## src/rtl/chs_pkg.sv

```systemverilog
// Shared types, field positions and the error-to-power helper for the
// CoolHeatSystem thermostat controller.
package chs_pkg;

  typedef enum logic [2:0] {
    ST_OFF   = 3'd0,
    ST_HEAT  = 3'd1,
    ST_COOL  = 3'd2,
    ST_DRAIN = 3'd3,
    ST_FAULT = 3'd4
  } state_e;

  localparam int CONF_EN_BIT   = 7;
  localparam int CONF_MODE_BIT = 6;

  // |err| >> shift, clamped to the 4-bit power range.
  function automatic logic [3:0] sat_lvl(input logic signed [8:0] err,
                                         input int unsigned shift);
    logic [8:0] mag;
    logic [8:0] sh;
    mag = err[8] ? 9'(-err) : 9'(err);
    sh  = mag >> shift;
    return (sh > 9'd15) ? 4'd15 : sh[3:0];
  endfunction

endpackage

```

## src/rtl/chs_speed_ramp.sv

```systemverilog
// Fan speed slew limiter: moves one LSB toward the target every RAMP_DIV
// cycles, with a prescaler clear and an immediate force-to-zero.
module chs_speed_ramp #(
  parameter int RAMP_DIV = 4
) (
  input  logic       clk,
  input  logic       rst,
  input  logic [7:0] target_i,
  input  logic       clr_i,
  input  logic       zero_i,
  output logic [7:0] speed_o
);

  localparam int PW = (RAMP_DIV > 1) ? $clog2(RAMP_DIV) : 1;

  logic [PW-1:0] pre_q, pre_d;
  logic [7:0]    speed_q, speed_d;
  logic          step_s;

  always_comb begin
    step_s  = (pre_q == PW'(RAMP_DIV - 1));
    pre_d   = pre_q + PW'(1);
    speed_d = speed_q;
    if (clr_i || step_s) begin
      pre_d = '0;
    end
    if (zero_i) begin
      speed_d = 8'd0;
    end else if (step_s && (speed_q < target_i)) begin
      speed_d = speed_q + 8'd1;
    end else if (step_s && (speed_q > target_i)) begin
      speed_d = speed_q - 8'd1;
    end
  end

  always_ff @(posedge clk or posedge rst) begin
    if (rst) begin
      pre_q   <= '0;
      speed_q <= 8'd0;
    end else begin
      pre_q   <= pre_d;
      speed_q <= speed_d;
    end
  end

  assign speed_o = speed_q;

endmodule

```

## src/rtl/chs_thermostat_ctrl.sv

```systemverilog
// Hysteresis thermostat: picks heat/cool/off from sampled temperature,
// enforces a drain + dead time between modes and faults on a stale sensor.
module chs_thermostat_ctrl
  import chs_pkg::*;
#(
  parameter int HYST      = 2,
  parameter int ERR_SHIFT = 1,
  parameter int RAMP_DIV  = 4,
  parameter int DEAD_CYC  = 20,
  parameter int TIMEOUT   = 1000
) (
  input  logic       clk,
  input  logic       rst,
  input  logic       en,
  input  logic       temp_valid,
  input  logic [7:0] temp,
  input  logic [7:0] setpoint,
  output logic [7:0] chs_conf,
  output logic [7:0] speed,
  output logic [2:0] ctrl_state,
  output logic       fault
);

  localparam int TW = $clog2(TIMEOUT + 1);
  localparam int DW = $clog2(DEAD_CYC + 1);
  localparam logic signed [8:0] HYST_S = 9'(HYST);

  state_e          state_q, state_d;
  logic [7:0]      t_reg_q, t_reg_d;
  logic            t_seen_q, t_seen_d;
  logic [TW-1:0]   to_cnt_q, to_cnt_d;
  logic [DW-1:0]   dead_q, dead_d;
  logic            mode_q, mode_d;
  logic [7:0]      conf_q, conf_d;
  logic            fault_q, fault_d;

  logic signed [8:0] err_s;
  logic [3:0]        lvl_s;
  logic [3:0]        lvl_act_s;
  logic              timeout_s;
  logic [7:0]        target_s;
  logic              ramp_clr_s;
  logic              ramp_zero_s;

  // A valid strobe in the threshold cycle wins over the timeout.
  always_comb begin
    err_s     = $signed({1'b0, t_reg_q}) - $signed({1'b0, setpoint});
    lvl_s     = sat_lvl(err_s, ERR_SHIFT);
    lvl_act_s = (lvl_s == 4'd0) ? 4'd1 : lvl_s;
    timeout_s = !temp_valid && (to_cnt_q == TW'(TIMEOUT));
    t_reg_d   = temp_valid ? temp : t_reg_q;
    t_seen_d  = temp_valid ? 1'b1 : t_seen_q;
    if (temp_valid) begin
      to_cnt_d = '0;
    end else if (to_cnt_q == TW'(TIMEOUT)) begin
      to_cnt_d = to_cnt_q;
    end else begin
      to_cnt_d = to_cnt_q + TW'(1);
    end
  end

  always_comb begin
    state_d = state_q;
    case (state_q)
      ST_OFF: begin
        if (en && t_seen_q && !timeout_s) begin
          if (err_s < -HYST_S) begin
            state_d = ST_HEAT;
          end else if (err_s > HYST_S) begin
            state_d = ST_COOL;
          end else begin
            state_d = ST_OFF;
          end
        end else begin
          state_d = ST_OFF;
        end
      end
      ST_HEAT: begin
        if (timeout_s || !en || (err_s >= 9'sd0)) begin
          state_d = ST_DRAIN;
        end else begin
          state_d = ST_HEAT;
        end
      end
      ST_COOL: begin
        if (timeout_s || !en || (err_s <= 9'sd0)) begin
          state_d = ST_DRAIN;
        end else begin
          state_d = ST_COOL;
        end
      end
      ST_DRAIN: begin
        if (dead_q == DW'(DEAD_CYC)) begin
          state_d = timeout_s ? ST_FAULT : ST_OFF;
        end else begin
          state_d = ST_DRAIN;
        end
      end
      ST_FAULT: begin
        state_d = temp_valid ? ST_OFF : ST_FAULT;
      end
      default: begin
        state_d = ST_OFF;
      end
    endcase
  end

  // Dead time only accrues once the fan has actually stopped.
  always_comb begin
    dead_d = '0;
    if ((state_q == ST_DRAIN) && (state_d == ST_DRAIN)) begin
      dead_d = (speed == 8'd0) ? dead_q + DW'(1) : dead_q;
    end
  end

  always_comb begin
    mode_d   = mode_q;
    conf_d   = 8'd0;
    target_s = 8'd0;
    fault_d  = 1'b0;
    case (state_q)
      ST_HEAT: begin
        mode_d   = 1'b0;
        conf_d   = {1'b1, 1'b0, 2'b00, lvl_act_s};
        target_s = {lvl_act_s, 4'b0000};
      end
      ST_COOL: begin
        mode_d   = 1'b1;
        conf_d   = {1'b1, 1'b1, 2'b00, lvl_act_s};
        target_s = {lvl_act_s, 4'b0000};
      end
      ST_DRAIN: begin
        conf_d[CONF_EN_BIT]   = 1'b1;
        conf_d[CONF_MODE_BIT] = mode_q;
      end
      ST_FAULT: begin
        fault_d = 1'b1;
      end
      default: begin
        conf_d = 8'd0;
      end
    endcase
    ramp_clr_s  = (state_d == ST_DRAIN) && (state_q != ST_DRAIN);
    ramp_zero_s = (state_d == ST_FAULT);
  end

  always_ff @(posedge clk or posedge rst) begin
    if (rst) begin
      state_q  <= ST_OFF;
      t_reg_q  <= 8'd0;
      t_seen_q <= 1'b0;
      to_cnt_q <= '0;
      dead_q   <= '0;
      mode_q   <= 1'b0;
      conf_q   <= 8'd0;
      fault_q  <= 1'b0;
    end else begin
      state_q  <= state_d;
      t_reg_q  <= t_reg_d;
      t_seen_q <= t_seen_d;
      to_cnt_q <= to_cnt_d;
      dead_q   <= dead_d;
      mode_q   <= mode_d;
      conf_q   <= conf_d;
      fault_q  <= fault_d;
    end
  end

  chs_speed_ramp #(
    .RAMP_DIV(RAMP_DIV)
  ) u_ramp (
    .clk     (clk),
    .rst     (rst),
    .target_i(target_s),
    .clr_i   (ramp_clr_s),
    .zero_i  (ramp_zero_s),
    .speed_o (speed)
  );

  assign chs_conf   = conf_q;
  assign ctrl_state = state_q;
  assign fault      = fault_q;

endmodule
```

## config.mk

```make
export PLATFORM = asap7
export DESIGN_NAME = chs_thermostat_ctrl
export DESIGN_NICKNAME = d
export VERILOG_FILES = /design/src/rtl/chs_pkg.sv /design/src/rtl/chs_speed_ramp.sv /design/src/rtl/chs_thermostat_ctrl.sv
export SDC_FILE = /design/constraint.sdc
export NUM_CORES = 1
export LEC_CHECK = 0
export BUFFER_PORTS_ARGS = -buffer_cell BUFx2_ASAP7_75t_R
export CAP_MARGIN = 20
export CORE_MARGIN = 2
export CORE_UTILIZATION = 60
export CORNER = BC
export DETAILED_ROUTE_END_ITERATION = 10
export MAX_ROUTING_LAYER = M5
export PLACE_DENSITY = 0.94
export SLEW_MARGIN = 30
export SYNTH_ARGS = -nofsm -noshare
export SYNTH_HDL_FRONTEND = slang
export SYNTH_SLANG_ARGS = --single-unit
```

## constraint.sdc

```tcl
# times in ps, capacitances in fF
create_clock -name clk -period 788 [get_ports clk]
set_input_delay 0 -clock clk [delete_from_list [all_inputs] [get_ports clk]]
set_output_delay 0 -clock clk [all_outputs]
set_load 3 [all_outputs]
```

==> results of run 1 <==
[worst min-delay path, cell delays in order]
cell	delay (ps)
BUFx2	12
OR3x1	13
AND2x2	21
INVx1	13
[Yosys cell counts (3+ instances only)]
cell type,instances
AND2x2,29
AND3x1,25
AND4x1,8
AND5x1,3
AO21x1,12
AO22x1,3
AO31x2,4
AO32x1,4
AOI21x1,6
AOI22x1,3
BUFx2,12
BUFx3,3
DFFASRHQNx1,45
INVx1,35
NAND2x1,35
NAND3x1,5
NOR2x1,9
OA211x2,15
OA21x2,14
OAI21x1,10
OAI22x1,3
OR2x2,9
OR3x1,13
OR4x1,10
OR5x1,6
XNOR2x2,9
XOR2x2,19
[through the flow]
| stage | util | hold WS (ps) | total power (W) |
|---|---|---|---|
| 2_1_floorplan | - | 4.427 | 0.0003595 |
| 3_3_place_gp | 0.6849 | 16.06 | 0.0003845 |
| 3_5_place_dp | 0.6849 | 16.17 | 0.0003893 |
| 4_1_cts | 0.7168 | 2.379 | 0.0004333 |
| 5_1_grt | 0.7168 | 3.498 | 0.0004495 |
| 6_report | 0.7168 | 3.269 | 0.0004343 |
[kinds of logic after synthesis]
| logic type | count (synthesis) | share of synthesized area |
|---|---|---|
| AOI/OAI and AO/OA | 84 | 0.2066 |
| xor gates and xnor gates | 29 | 0.09338 |
| adders and majority gates | 4 | 0.01342 |
| buffers and inverters | 51 | 0.05632 |
| DFF | 45 | 0.3414 |
| other | 2 | 0.001751 |
| and+or+nand+nor | 153 | 0.2871 |
[registers in the layout, indices dropped and copies added (netlist names)]
register / count
chs_conf: 6
ctrl_state: 3
dead_q: 5
fault: 1
mode_q: 1
t_reg_q: 8
t_seen_q: 1
to_cnt_q: 10
u_ramp.pre_q: 2
u_ramp.speed_o: 8
[how the worst min path moves through the flow]
stage,from,end,depth (start not counted)
global route,temp[2],t_reg_q[2],5
floorplan,temp[4],t_reg_q[4],1
detailed placement,temp[1],t_reg_q[1],2
global placement,temp[1],t_reg_q[1],2
finish,temp_valid,ctrl_state[2],4
CTS,temp_valid,ctrl_state[2],4
[repair_timing]
item / in CTS / in global routing
hold buffers: 27 / 0
setup buffers: 0 / 0
endpoints found under the hold margin: 54 / 0
gates resized for setup: 0 / 0
[metal layers]
metal  share of wire  global-route usage  up-vias  wire length (um)
M7                 0                   -        -                 0
M6                 0                   -        0                 0
M5             0.027             0.01566        0                26
M4             0.090             0.01889       24                87
M3              0.53              0.1502      220               512
M2              0.35              0.1412     2057               338
M1                 -                   -     1448                 -
[cells in the final DEF (no fill, tap or decap), types with 8 or more instances in the layout]
cell / n
OAI21x1: 10
AND4x1: 8
AND2x2: 29
OR4x1: 10
INVx1: 35
AO21x1: 12
XNOR2x2: 9
TIEHIx1: 45
XOR2x2: 19
OR2x2: 9
BUFx2: 70
AND3x1: 25
NAND2x1: 35
DFFASRHQNx1: 45
OA211x2: 15
OR3x1: 13
NOR2x1: 9
OA21x2: 14
[area by class of cell]
type                    count  share of cell area
clock buffers               6            0.007549
clock inverters             2            0.003020
inverters                  35             0.02642
multi-input cells         270              0.5179
flip-flops and latches     45              0.2944
well taps                  66             0.03322
tie cells                  47             0.03548
repair buffers             65             0.08203
[power groups by stage]
stage	sequential (W)	combinational, W	clock, W
global route	0.000123	0.000282	0.0000445
detailed placement	0.000123	0.000266	0
global placement	0.000122	0.000262	0
floorplan	0.000112	0.000247	0
finish	0.000121	0.000272	0.0000419
CTS	0.000121	0.000270	0.0000422
==> impl_metrics.env, run 1 <==
export IMPL_skew_ps=4.264
export IMPL_worst_setup_path_end_kind="flop"
export IMPL_p_leak_nw=31.25
export IMPL_root_buffer="BUFx2"
export IMPL_wirelength_um=966
export IMPL_seqPwrFrac=0.278
export IMPL_port_buffer_count=37
export IMPL_drive_gt1_frac=0.3809
export IMPL_crit_arrival_ps=541
export IMPL_initial_core_util=0.6181
export IMPL_track_usage=0.08827
export IMPL_dp_final_hpwl_um=740.6
export IMPL_crit_family="compound AO/OA/AOI/OAI gates"
export IMPL_synth_top_area_frac=0.3414
export IMPL_finalCriticalPeriod_ps=511.1
export IMPL_reg2regPathDepth=18
export IMPL_syn_avg_cell_area_sq_um=0.1358
export IMPL_clockPowerShare=0.097
export IMPL_core_rowCount=33
export IMPL_gp_congestion=0.6060
export IMPL_path_clk_slew_ps=31
export IMPL_drv_slew=0
export IMPL_drtIter0Drc=101
export IMPL_period_share=0.6486
export IMPL_final_cells=536
export IMPL_start_kind="flop"
export IMPL_synth_largest_area_cell="DFFASRHQNx1"
export IMPL_rr_endpoint="u_ramp.speed_o[4]"
export IMPL_crit_buf_inv=1
export IMPL_async_reset_ff_frac=1.000
export IMPL_drv_cap=0
export IMPL_rrSetupSlack_ps=277
export IMPL_synthFlopType="DFFASRHQNx1"
export IMPL_multi_input_area_sq_um=30.01
export IMPL_p_per_area_nw_per_um2=7496
export IMPL_r2r_start="t_reg_q[0]"
export IMPL_finalSetupTns_ps=0
export IMPL_p_switching_w=0.0001911
export IMPL_synth_yosys_seq_area_share=0.3414
export IMPL_via_per_inst=6.994
export IMPL_path_max_fanout=9
export IMPL_grt_pass1_vias=3563
export IMPL_wl_per_cell_um=1.802
export IMPL_tightest_slew_ps=151.7
export IMPL_register_area_sq_um=17.06
export IMPL_max_slew_margin_rel=0.5260
export IMPL_clk_latency_ps=42
export IMPL_hold_viol=0
export IMPL_dp_cells=501
export IMPL_coreArea_sq_um=80.83
export IMPL_startpoint="t_reg_q[0]"
export IMPL_antennaDiodeCount=0
export IMPL_ys_types=41
export IMPL_required_ps=818
export IMPL_cts_tree="built"
export IMPL_die_x_um=13.13
export IMPL_gr_total_overflow=0
export IMPL_critPathKind="reg -> reg"
export IMPL_synth_yosys_warnings=1
export IMPL_antenna_left=0
export IMPL_place_area_sq_um=55.36
export IMPL_h_tree_depth=2
export IMPL_syn_inst=368
export IMPL_area_growth_pct=15.96
export IMPL_slowest_delay_ps=58
export IMPL_fmax_mhz=1957
export IMPL_status="completed"
export IMPL_cpMaxStageDelayCell="DFFASRHQNx1"
export IMPL_grt_max_degree=46
export IMPL_finalSetupViolations=0
export IMPL_irDropWorstVdd_mv=2.446
export IMPL_dr_pass1_iters=4
export IMPL_die_h_um=13.13
export IMPL_cpMostUsedCell="OA211x2"
export IMPL_switching_share=0.4400
export IMPL_fin_nets=491
export IMPL_drcViolationCount=0
export IMPL_cp_cell_sequence="NAND2x1 > FAx1 > MAJx2 > OAI21x1 > NAND3x1 > AND2x2 > OR4x1 > OA211x2 > OA211x2 > AO33x2 > OAI21x1 > FAx1 > OR3x1 > INVx1 > OA211x2 > AO21x1 > XNOR2x2 > AO21x1"
export IMPL_n_fill_cell=384
export IMPL_cp_depth=18
export IMPL_synth_top_cells_by_area="DFFASRHQNx1 34%, NAND2x1 6.1%, XOR2x2 6.1%, AND2x2 5.1%, AND3x1 4.4%"
export IMPL_rsz0062_at_grt="no"
export IMPL_cts_sinks=45
export IMPL_worstHoldPathType="in -> reg"
export IMPL_clk_path_buf_depth=2
export IMPL_cts_buffers=5
export IMPL_io_pins=40
export IMPL_syn_area_sq_um=49.97
export IMPL_setup_ws_ps=276.9
export IMPL_place_ws_ps=285.0
export IMPL_crit_path_end="u_ramp.speed_o[4]"
export IMPL_grt_pass1_wl_mm=1.630
export IMPL_final_area_sq_um=57.94
export IMPL_die_area_sq_um=172.3
export IMPL_pwr_share_comb=0.625
export IMPL_p_int_w=0.0002432
export IMPL_num_vias=3749
export IMPL_synth_seq_cells=45
Power figures use the tool's default switching activity.
==> inputs of run 2 (changes only) <==
--- a/config.mk
+++ b/config.mk
@@ -5,6 +5,7 @@
 export SDC_FILE = /design/constraint.sdc
 export NUM_CORES = 1
 export LEC_CHECK = 0
+export ABC_AREA = 1
 export BUFFER_PORTS_ARGS = -buffer_cell BUFx2_ASAP7_75t_R
 export CAP_MARGIN = 20
 export CORE_MARGIN = 2
==> constraint.sdc (replaced) <==
# times in ps, capacitances in fF
create_clock -name clk -period 491 [get_ports clk]
set_input_delay 0 -clock clk [delete_from_list [all_inputs] [get_ports clk]]
set_output_delay 0 -clock clk [all_outputs]
set_load 3 [all_outputs]
==> impl_metrics.env, run 2 <==
export IMPL_antennaDiodeCount=0
export IMPL_p_leak_nw=28.87
export IMPL_p_int_w=0.0004094
export IMPL_synth_largest_area_cell="DFFASRHQNx1"
export IMPL_worstHoldPathType="in -> reg"
export IMPL_finalCriticalPeriod_ps=472.8
export IMPL_synth_seq_cells=45
export IMPL_wl_per_cell_um=1.615
export IMPL_clk_latency_ps=43
export IMPL_p_switching_w=0.0003793
export IMPL_largest_reg_flops=10
export IMPL_dr_pass1_iters=4
export IMPL_worstHoldStart="temp_valid"
export IMPL_root_buffer="BUFx2"
export IMPL_clockPowerShare=0.092
export IMPL_synth_yosys_seq_area_share=0.3519
export IMPL_seqPwrFrac=0.248
export IMPL_core_rowCount=32
export IMPL_rr_endpoint="u_ramp.speed_o[6]"
export IMPL_whs_path_depth=3
export IMPL_async_reset_ff_frac=1.000
export IMPL_path_max_fanout=8
export IMPL_cts_sinks=45
export IMPL_via_per_inst=6.222
export IMPL_syn_inst=385
export IMPL_hold_viol=0
export IMPL_rsz0062_at_grt="no"
export IMPL_drv_cap=0
export IMPL_synthTopCellsByCount="72 x INVx1, 45 x DFFASRHQNx1, 39 x NOR2x1, 33 x NAND2x1, 23 x AOI21x1"
export IMPL_syn_area_sq_um=48.48
export IMPL_reg2regPathDepth=22
export IMPL_rrSetupSlack_ps=18
export IMPL_finalSetupViolations=0
export IMPL_area_growth_pct=17.96
export IMPL_gr_total_overflow=0
export IMPL_worst_setup_path_end_kind="flop"
export IMPL_fin_nets=516
export IMPL_clk_path_buf_depth=2
export IMPL_h_tree_depth=2
export IMPL_drv_slew=0
export IMPL_r2r_start="t_reg_q[0]"
export IMPL_post_cts_setup_buffer_count=0
export IMPL_wirelength_um=903
export IMPL_drive_gt1_frac=0.2808
export IMPL_die_h_um=12.99
export IMPL_layout_commonest_cell="INVx1"
export IMPL_period_share=0.9630
export IMPL_final_cells=559
export IMPL_tightest_slew_ps=107.9
export IMPL_synth_top_cells_by_area="DFFASRHQNx1 35%, NOR2x1 7.0%, INVx1 6.5%, NAND2x1 6.0%, XOR2x2 6.0%"
export IMPL_port_buffer_count=37
export IMPL_antenna_left=0
export IMPL_ctsResizeCount=0
export IMPL_track_usage=0.08825
export IMPL_grt_pass1_wl_mm=1.512
export IMPL_gp_congestion=0.6227
export IMPL_die_x_um=12.99
export IMPL_n_fill_cell=383
export IMPL_syn_avg_cell_area_sq_um=0.1259
export IMPL_grt_pass1_vias=3391
export IMPL_path_clk_slew_ps=33
export IMPL_synth_most_common_cell="INVx1"
export IMPL_grt_max_degree=46
export IMPL_start_kind="flop"
export IMPL_skew_ps=5.400
export IMPL_dp_cells=524
export IMPL_pwr_share_comb=0.660
export IMPL_cts_hold_buf=27
export IMPL_synthFlopType="DFFASRHQNx1"
export IMPL_drcViolationCount=0
export IMPL_io_pins=40
export IMPL_fmax_mhz=2115
export IMPL_irDropWorstVdd_mv=3.365
export IMPL_ys_types=37
export IMPL_crit_arrival_ps=502
export IMPL_status="completed"
export IMPL_hold_end="to_cnt_q[1]"
export IMPL_synth_yosys_warnings=1
export IMPL_synth_top_area_frac=0.3519
export IMPL_die_area_sq_um=168.7
export IMPL_required_ps=520
export IMPL_dp_final_hpwl_um=720.1
export IMPL_finalSetupTns_ps=0
export IMPL_p_per_area_nw_per_um2=13790
export IMPL_initial_core_util=0.6297
export IMPL_critPathKind="reg -> reg"
export IMPL_cts_buffers=5
export IMPL_top_register="to_cnt_q"
export IMPL_num_vias=3478
export IMPL_max_slew_margin_rel=0.6630
export IMPL_coreArea_sq_um=76.98
export IMPL_drtIter0Drc=88
export IMPL_cts_tree="built"
export IMPL_final_cell_mix="72 x INVx1, 70 x BUFx2, 45 x DFFASRHQNx1, 45 x TIEHIx1, 39 x NOR2x1"
export IMPL_switching_share=0.4809
## run 2: changes by cell type in the layout (fill, tap and decap cells not counted), sizes merged, moves of 12 or more
| cell | before | now |
|---|---|---|
| AND2 | 29 | 17 |
| AOI21 | 6 | 23 |
| INV | 37 | 78 |
| NOR2 | 9 | 41 |
| OA211 | 15 | 3 |
## run 2: metrics by stage
stage | cell area [sq um] | hold WS, ps | total power [W] | util | setup slack, ps
floorplan | 50.45 | 2.304 | 0.0006461 | - | 44.83
global placement | 54.53 | 13.84 | 0.0006993 | 0.7083 | 45.03
detailed placement | 54.53 | 14.01 | 0.0007114 | 0.7083 | 27.79
CTS | 57.18 | 1.282 | 0.0007889 | 0.7428 | 19.40
global route | 57.18 | 0.1145 | 0.0008178 | 0.7428 | 0.6740
finish | 57.18 | 0.1336 | 0.0007888 | 0.7428 | 18.16
## run 2: layout make-up
class	instances	area (sq um)	share of cell area
well taps	64	1.866	0.03264
flip-flops and latches	45	17.06	0.2983
tie cells	47	2.056	0.03595
clock buffers	7	0.6124	0.01071
multi-input cells	252	27.24	0.4763
repair buffers	66	4.841	0.08465
inverters	77	3.441	0.06017
clock inverters	1	0.07290	0.001275
## run 2: worst max-delay path, cell delays in order, from the launching register on
cell         delay [ps]
DFFASRHQNx1          54
AND2x2               26
INVx2                10
FAx1                 24
INVx1                14
AOI211x1             24
INVx2                14
NAND2x1               9
OAI21x1              23
AOI21x1              14
XNOR2x1              18
AOI21x1              23
AOI21x1              18
XOR2x1               21
AND3x2               18
INVx2                 7
OAI21x1              25
FAx1                 43
NOR2x2               18
NAND2x1              15
OAI21x1               9
XOR2x2               20
OAI21x1               8
## run 2: worst max-delay path by stage
stage,start,endpoint,slack [ps],cells past startpoint
after floorplan,t_reg_q[0],u_ramp.speed_o[6],45,22
after CTS,t_reg_q[0],u_ramp.speed_o[6],19,22
after detailed placement,t_reg_q[0],u_ramp.speed_o[6],28,22
after global placement,t_reg_q[0],u_ramp.speed_o[6],45,22
final,t_reg_q[0],u_ramp.speed_o[6],18,22
after global routing,t_reg_q[0],u_ramp.speed_o[6],0.7,22
## run 2: layer usage
| metal | global-route usage | vias up | wire (um) |
|---|---|---|---|
| M4 | 0.02047 | 31 | 88 |
| M7 | - | - | 0 |
| M6 | - | 0 | 0 |
| M2 | 0.1340 | 1872 | 291 |
| M3 | 0.1524 | 187 | 490 |
| M5 | 0.01926 | 0 | 33 |
| M1 | - | 1388 | - |
## run 2: cells by family after synthesis
| family | after synthesis | synth area share |
|---|---|---|
| AO/OA/AOI/OAI | 87 | 0.1991 |
| XOR/XNOR | 25 | 0.08361 |
| adder cells (fa/ha/maj) | 3 | 0.01113 |
| buffers and inverters | 86 | 0.08451 |
| flip-flops | 45 | 0.3519 |
| other | 2 | 0.001805 |
| AND/OR/NAND/NOR | 137 | 0.2680 |
## run 2: power groups by stage
stage / Clock (W) / Combinational [W] / Sequential (W)
after global routing: 0.0000777 / 0.000542 / 0.000199
after detailed placement: 0 / 0.000512 / 0.000199
final: 0.0000728 / 0.000520 / 0.000196
after floorplan: 0 / 0.000458 / 0.000188
after CTS: 0.0000738 / 0.000520 / 0.000195
after global placement: 0 / 0.000502 / 0.000197
==> inputs of run 3 (changes only) <==
--- a/config.mk
+++ b/config.mk
@@ -12,6 +12,7 @@
 export CORE_UTILIZATION = 60
 export CORNER = BC
 export DETAILED_ROUTE_END_ITERATION = 10
+export GPL_TIMING_DRIVEN = 0
 export MAX_ROUTING_LAYER = M5
 export PLACE_DENSITY = 0.94
 export SLEW_MARGIN = 30
==> impl_metrics.env, run 3 (synthesized netlist as in run 2, its figures left out) <==
export IMPL_fin_util=0.7527
export IMPL_start_kind="flop"
export IMPL_finalSetupTns_ps=0
export IMPL_die_area_sq_um=168.7
export IMPL_cts_sinks=45
export IMPL_io_pins=40
export IMPL_cpMaxStageDelayCell="DFFASRHQNx1"
export IMPL_tightest_slew_ps=147.2
export IMPL_status="completed"
export IMPL_h_tree_depth=2
export IMPL_largest_reg_flops=10
export IMPL_p_leak_nw=29.45
export IMPL_area_growth_pct=19.52
export IMPL_skew_ps=4.557
export IMPL_path_clk_slew_ps=32
export IMPL_via_per_inst=6.216
export IMPL_grt_pass1_wl_mm=1.530
export IMPL_track_usage=0.08886
export IMPL_dp_final_hpwl_um=707.5
export IMPL_rr_endpoint="u_ramp.speed_o[6]"
export IMPL_setup_ws_ps=17.77
export IMPL_root_buffer="BUFx2"
export IMPL_top_register="to_cnt_q"
export IMPL_path_max_fanout=8
export IMPL_drv_cap=0
export IMPL_gr_total_overflow=0
export IMPL_critPathKind="reg -> reg"
export IMPL_antennaDiodeCount=0
export IMPL_clk_path_buf_depth=2
export IMPL_total_power_w=0.0007891
export IMPL_drv_slew=0
export IMPL_hold_viol=0
export IMPL_rsz0062_at_grt="no"
export IMPL_cts_buffers=5
export IMPL_reg2regPathDepth=22
export IMPL_crit_family="compound AO/OA/AOI/OAI gates"
export IMPL_drcViolationCount=0
export IMPL_wl_per_cell_um=1.600
export IMPL_drtIter0Drc=114
export IMPL_dr_pass1_iters=4
export IMPL_core_rowCount=32
export IMPL_cp_cell_sequence="AND2x2 > INVx2 > FAx1 > INVx1 > AOI211x1 > INVx2 > NAND2x1 > OAI21x1 > AOI21x1 > XNOR2x1 > AOI21x1 > AOI21x1 > XOR2x1 > AND3x2 > INVx2 > OAI21x1 > FAx1 > NOR2x2 > NAND2x1 > OAI21x1 > XOR2x2 > OAI21x1"
export IMPL_cpMostUsedCell="OAI21x1"
export IMPL_crit_arrival_ps=502
export IMPL_finalCriticalPeriod_ps=473.2
export IMPL_cts_tree="built"
export IMPL_port_buffer_count=36
export IMPL_initial_core_util=0.6297
export IMPL_drive_gt1_frac=0.2984
export IMPL_startpoint="t_reg_q[0]"
export IMPL_crit_buf_inv=4
export IMPL_max_slew_margin_rel=0.5400
export IMPL_grt_max_degree=46
export IMPL_die_x_um=12.99
export IMPL_cp_depth=22
export IMPL_required_ps=519
export IMPL_die_h_um=12.99
export IMPL_grt_pass1_vias=3490
export IMPL_p_per_area_nw_per_um2=13620
export IMPL_place_ws_ps=14.31
export IMPL_worst_setup_path_end_kind="flop"
export IMPL_worstHoldPathType="in -> reg"
export IMPL_slowest_delay_ps=54
export IMPL_wirelength_um=912
export IMPL_ctsResizeCount=0
export IMPL_layout_commonest_cell="BUFx2"
export IMPL_clk_latency_ps=42
export IMPL_final_cell_mix="80 x BUFx2, 71 x INVx1, 45 x DFFASRHQNx1, 45 x TIEHIx1, 39 x NOR2x1"
export IMPL_gp_congestion=0.6424
export IMPL_finalSetupViolations=0
export IMPL_antenna_left=0
export IMPL_num_vias=3543
export IMPL_fin_nets=527
export IMPL_irDropWorstVdd_mv=3.626
export IMPL_fmax_mhz=2113
export IMPL_r2r_start="t_reg_q[0]"
export IMPL_n_fill_cell=367
export IMPL_rrSetupSlack_ps=18
export IMPL_period_share=0.9638
export IMPL_crit_path_end="u_ramp.speed_o[6]"
export IMPL_coreArea_sq_um=76.98
## run 3: changes by cell type in the layout (fill, tap and decap cells not counted), sizes merged
cell  before  now
BUF       73   83
INV       78   79
## run 3: final cells by class
class	instances	area, sq um	share of cell area
multi-input combinational	252	27.24	0.4701
sequential	45	17.06	0.2944
timing repair buffer	68	5.001	0.08631
inverter	77	3.455	0.05964
tie	47	2.056	0.03548
tap	64	1.866	0.03221
buffer	9	0.6561	0.01132
clock buffer	6	0.4374	0.007549
clock inverter	2	0.1750	0.003020
## run 3: worst reg2reg max path, stage by stage, from the launching register on
cell	delay (ps)
DFFASRHQNx1	54
AND2x2	26
INVx2	10
FAx1	24
INVx1	14
AOI211x1	23
INVx2	14
NAND2x1	9
OAI21x1	25
AOI21x1	16
XNOR2x1	19
AOI21x1	23
AOI21x1	19
XOR2x1	21
AND3x2	18
INVx2	7
OAI21x1	25
FAx1	41
NOR2x2	18
NAND2x1	17
OAI21x1	10
XOR2x2	20
OAI21x1	9
## run 3: timing repair
action | in CTS | in global routing
endpoints found under the hold margin | 61 | 0
setup endpoints to repair | 0 | 4
hold buffers | 29 | 0
setup buffers | 0 | 3
## run 3: metrics by stage
step / instance area, sq um / hold WS (ps) / cells
after floorplan: 50.45 / 2.304 / 430
after global placement: 54.94 / 13.84 / 530
after detailed placement: 54.95 / 14.04 / 530
after CTS: 57.68 / 1.040 / 567
after global routing: 57.94 / 0.5902 / 570
final: 57.94 / 2.694 / 570
## run 3: how the worst min path moves through the flow
stage	from	endpoint	slack, ps	depth (start not counted)
CTS	temp[6]	t_reg_q[6]	1	5
global route	temp[7]	t_reg_q[7]	0.6	5
detailed placement	temp[2]	t_reg_q[2]	14	2
global placement	temp[6]	t_reg_q[6]	14	2
floorplan	temp[7]	t_reg_q[7]	2	1
finish	temp[4]	t_reg_q[4]	3	5
## run 3: routing by layer
metal	routed length (um)	global-route usage	vias up
M1	-	-	1412
M2	299	0.1337	1909
M3	504	0.1561	194
M4	81	0.02142	28
M5	26	0.01658	0
M6	0	-	0
M7	0	-	-
## run 3: where the power goes
| group | switching (W) | internal (W) |
|---|---|---|
| Combinational | 0.000303 | 0.000231 |
| Clock | 0.0000479 | 0.0000193 |
| Sequential | 0.0000304 | 0.000158 |
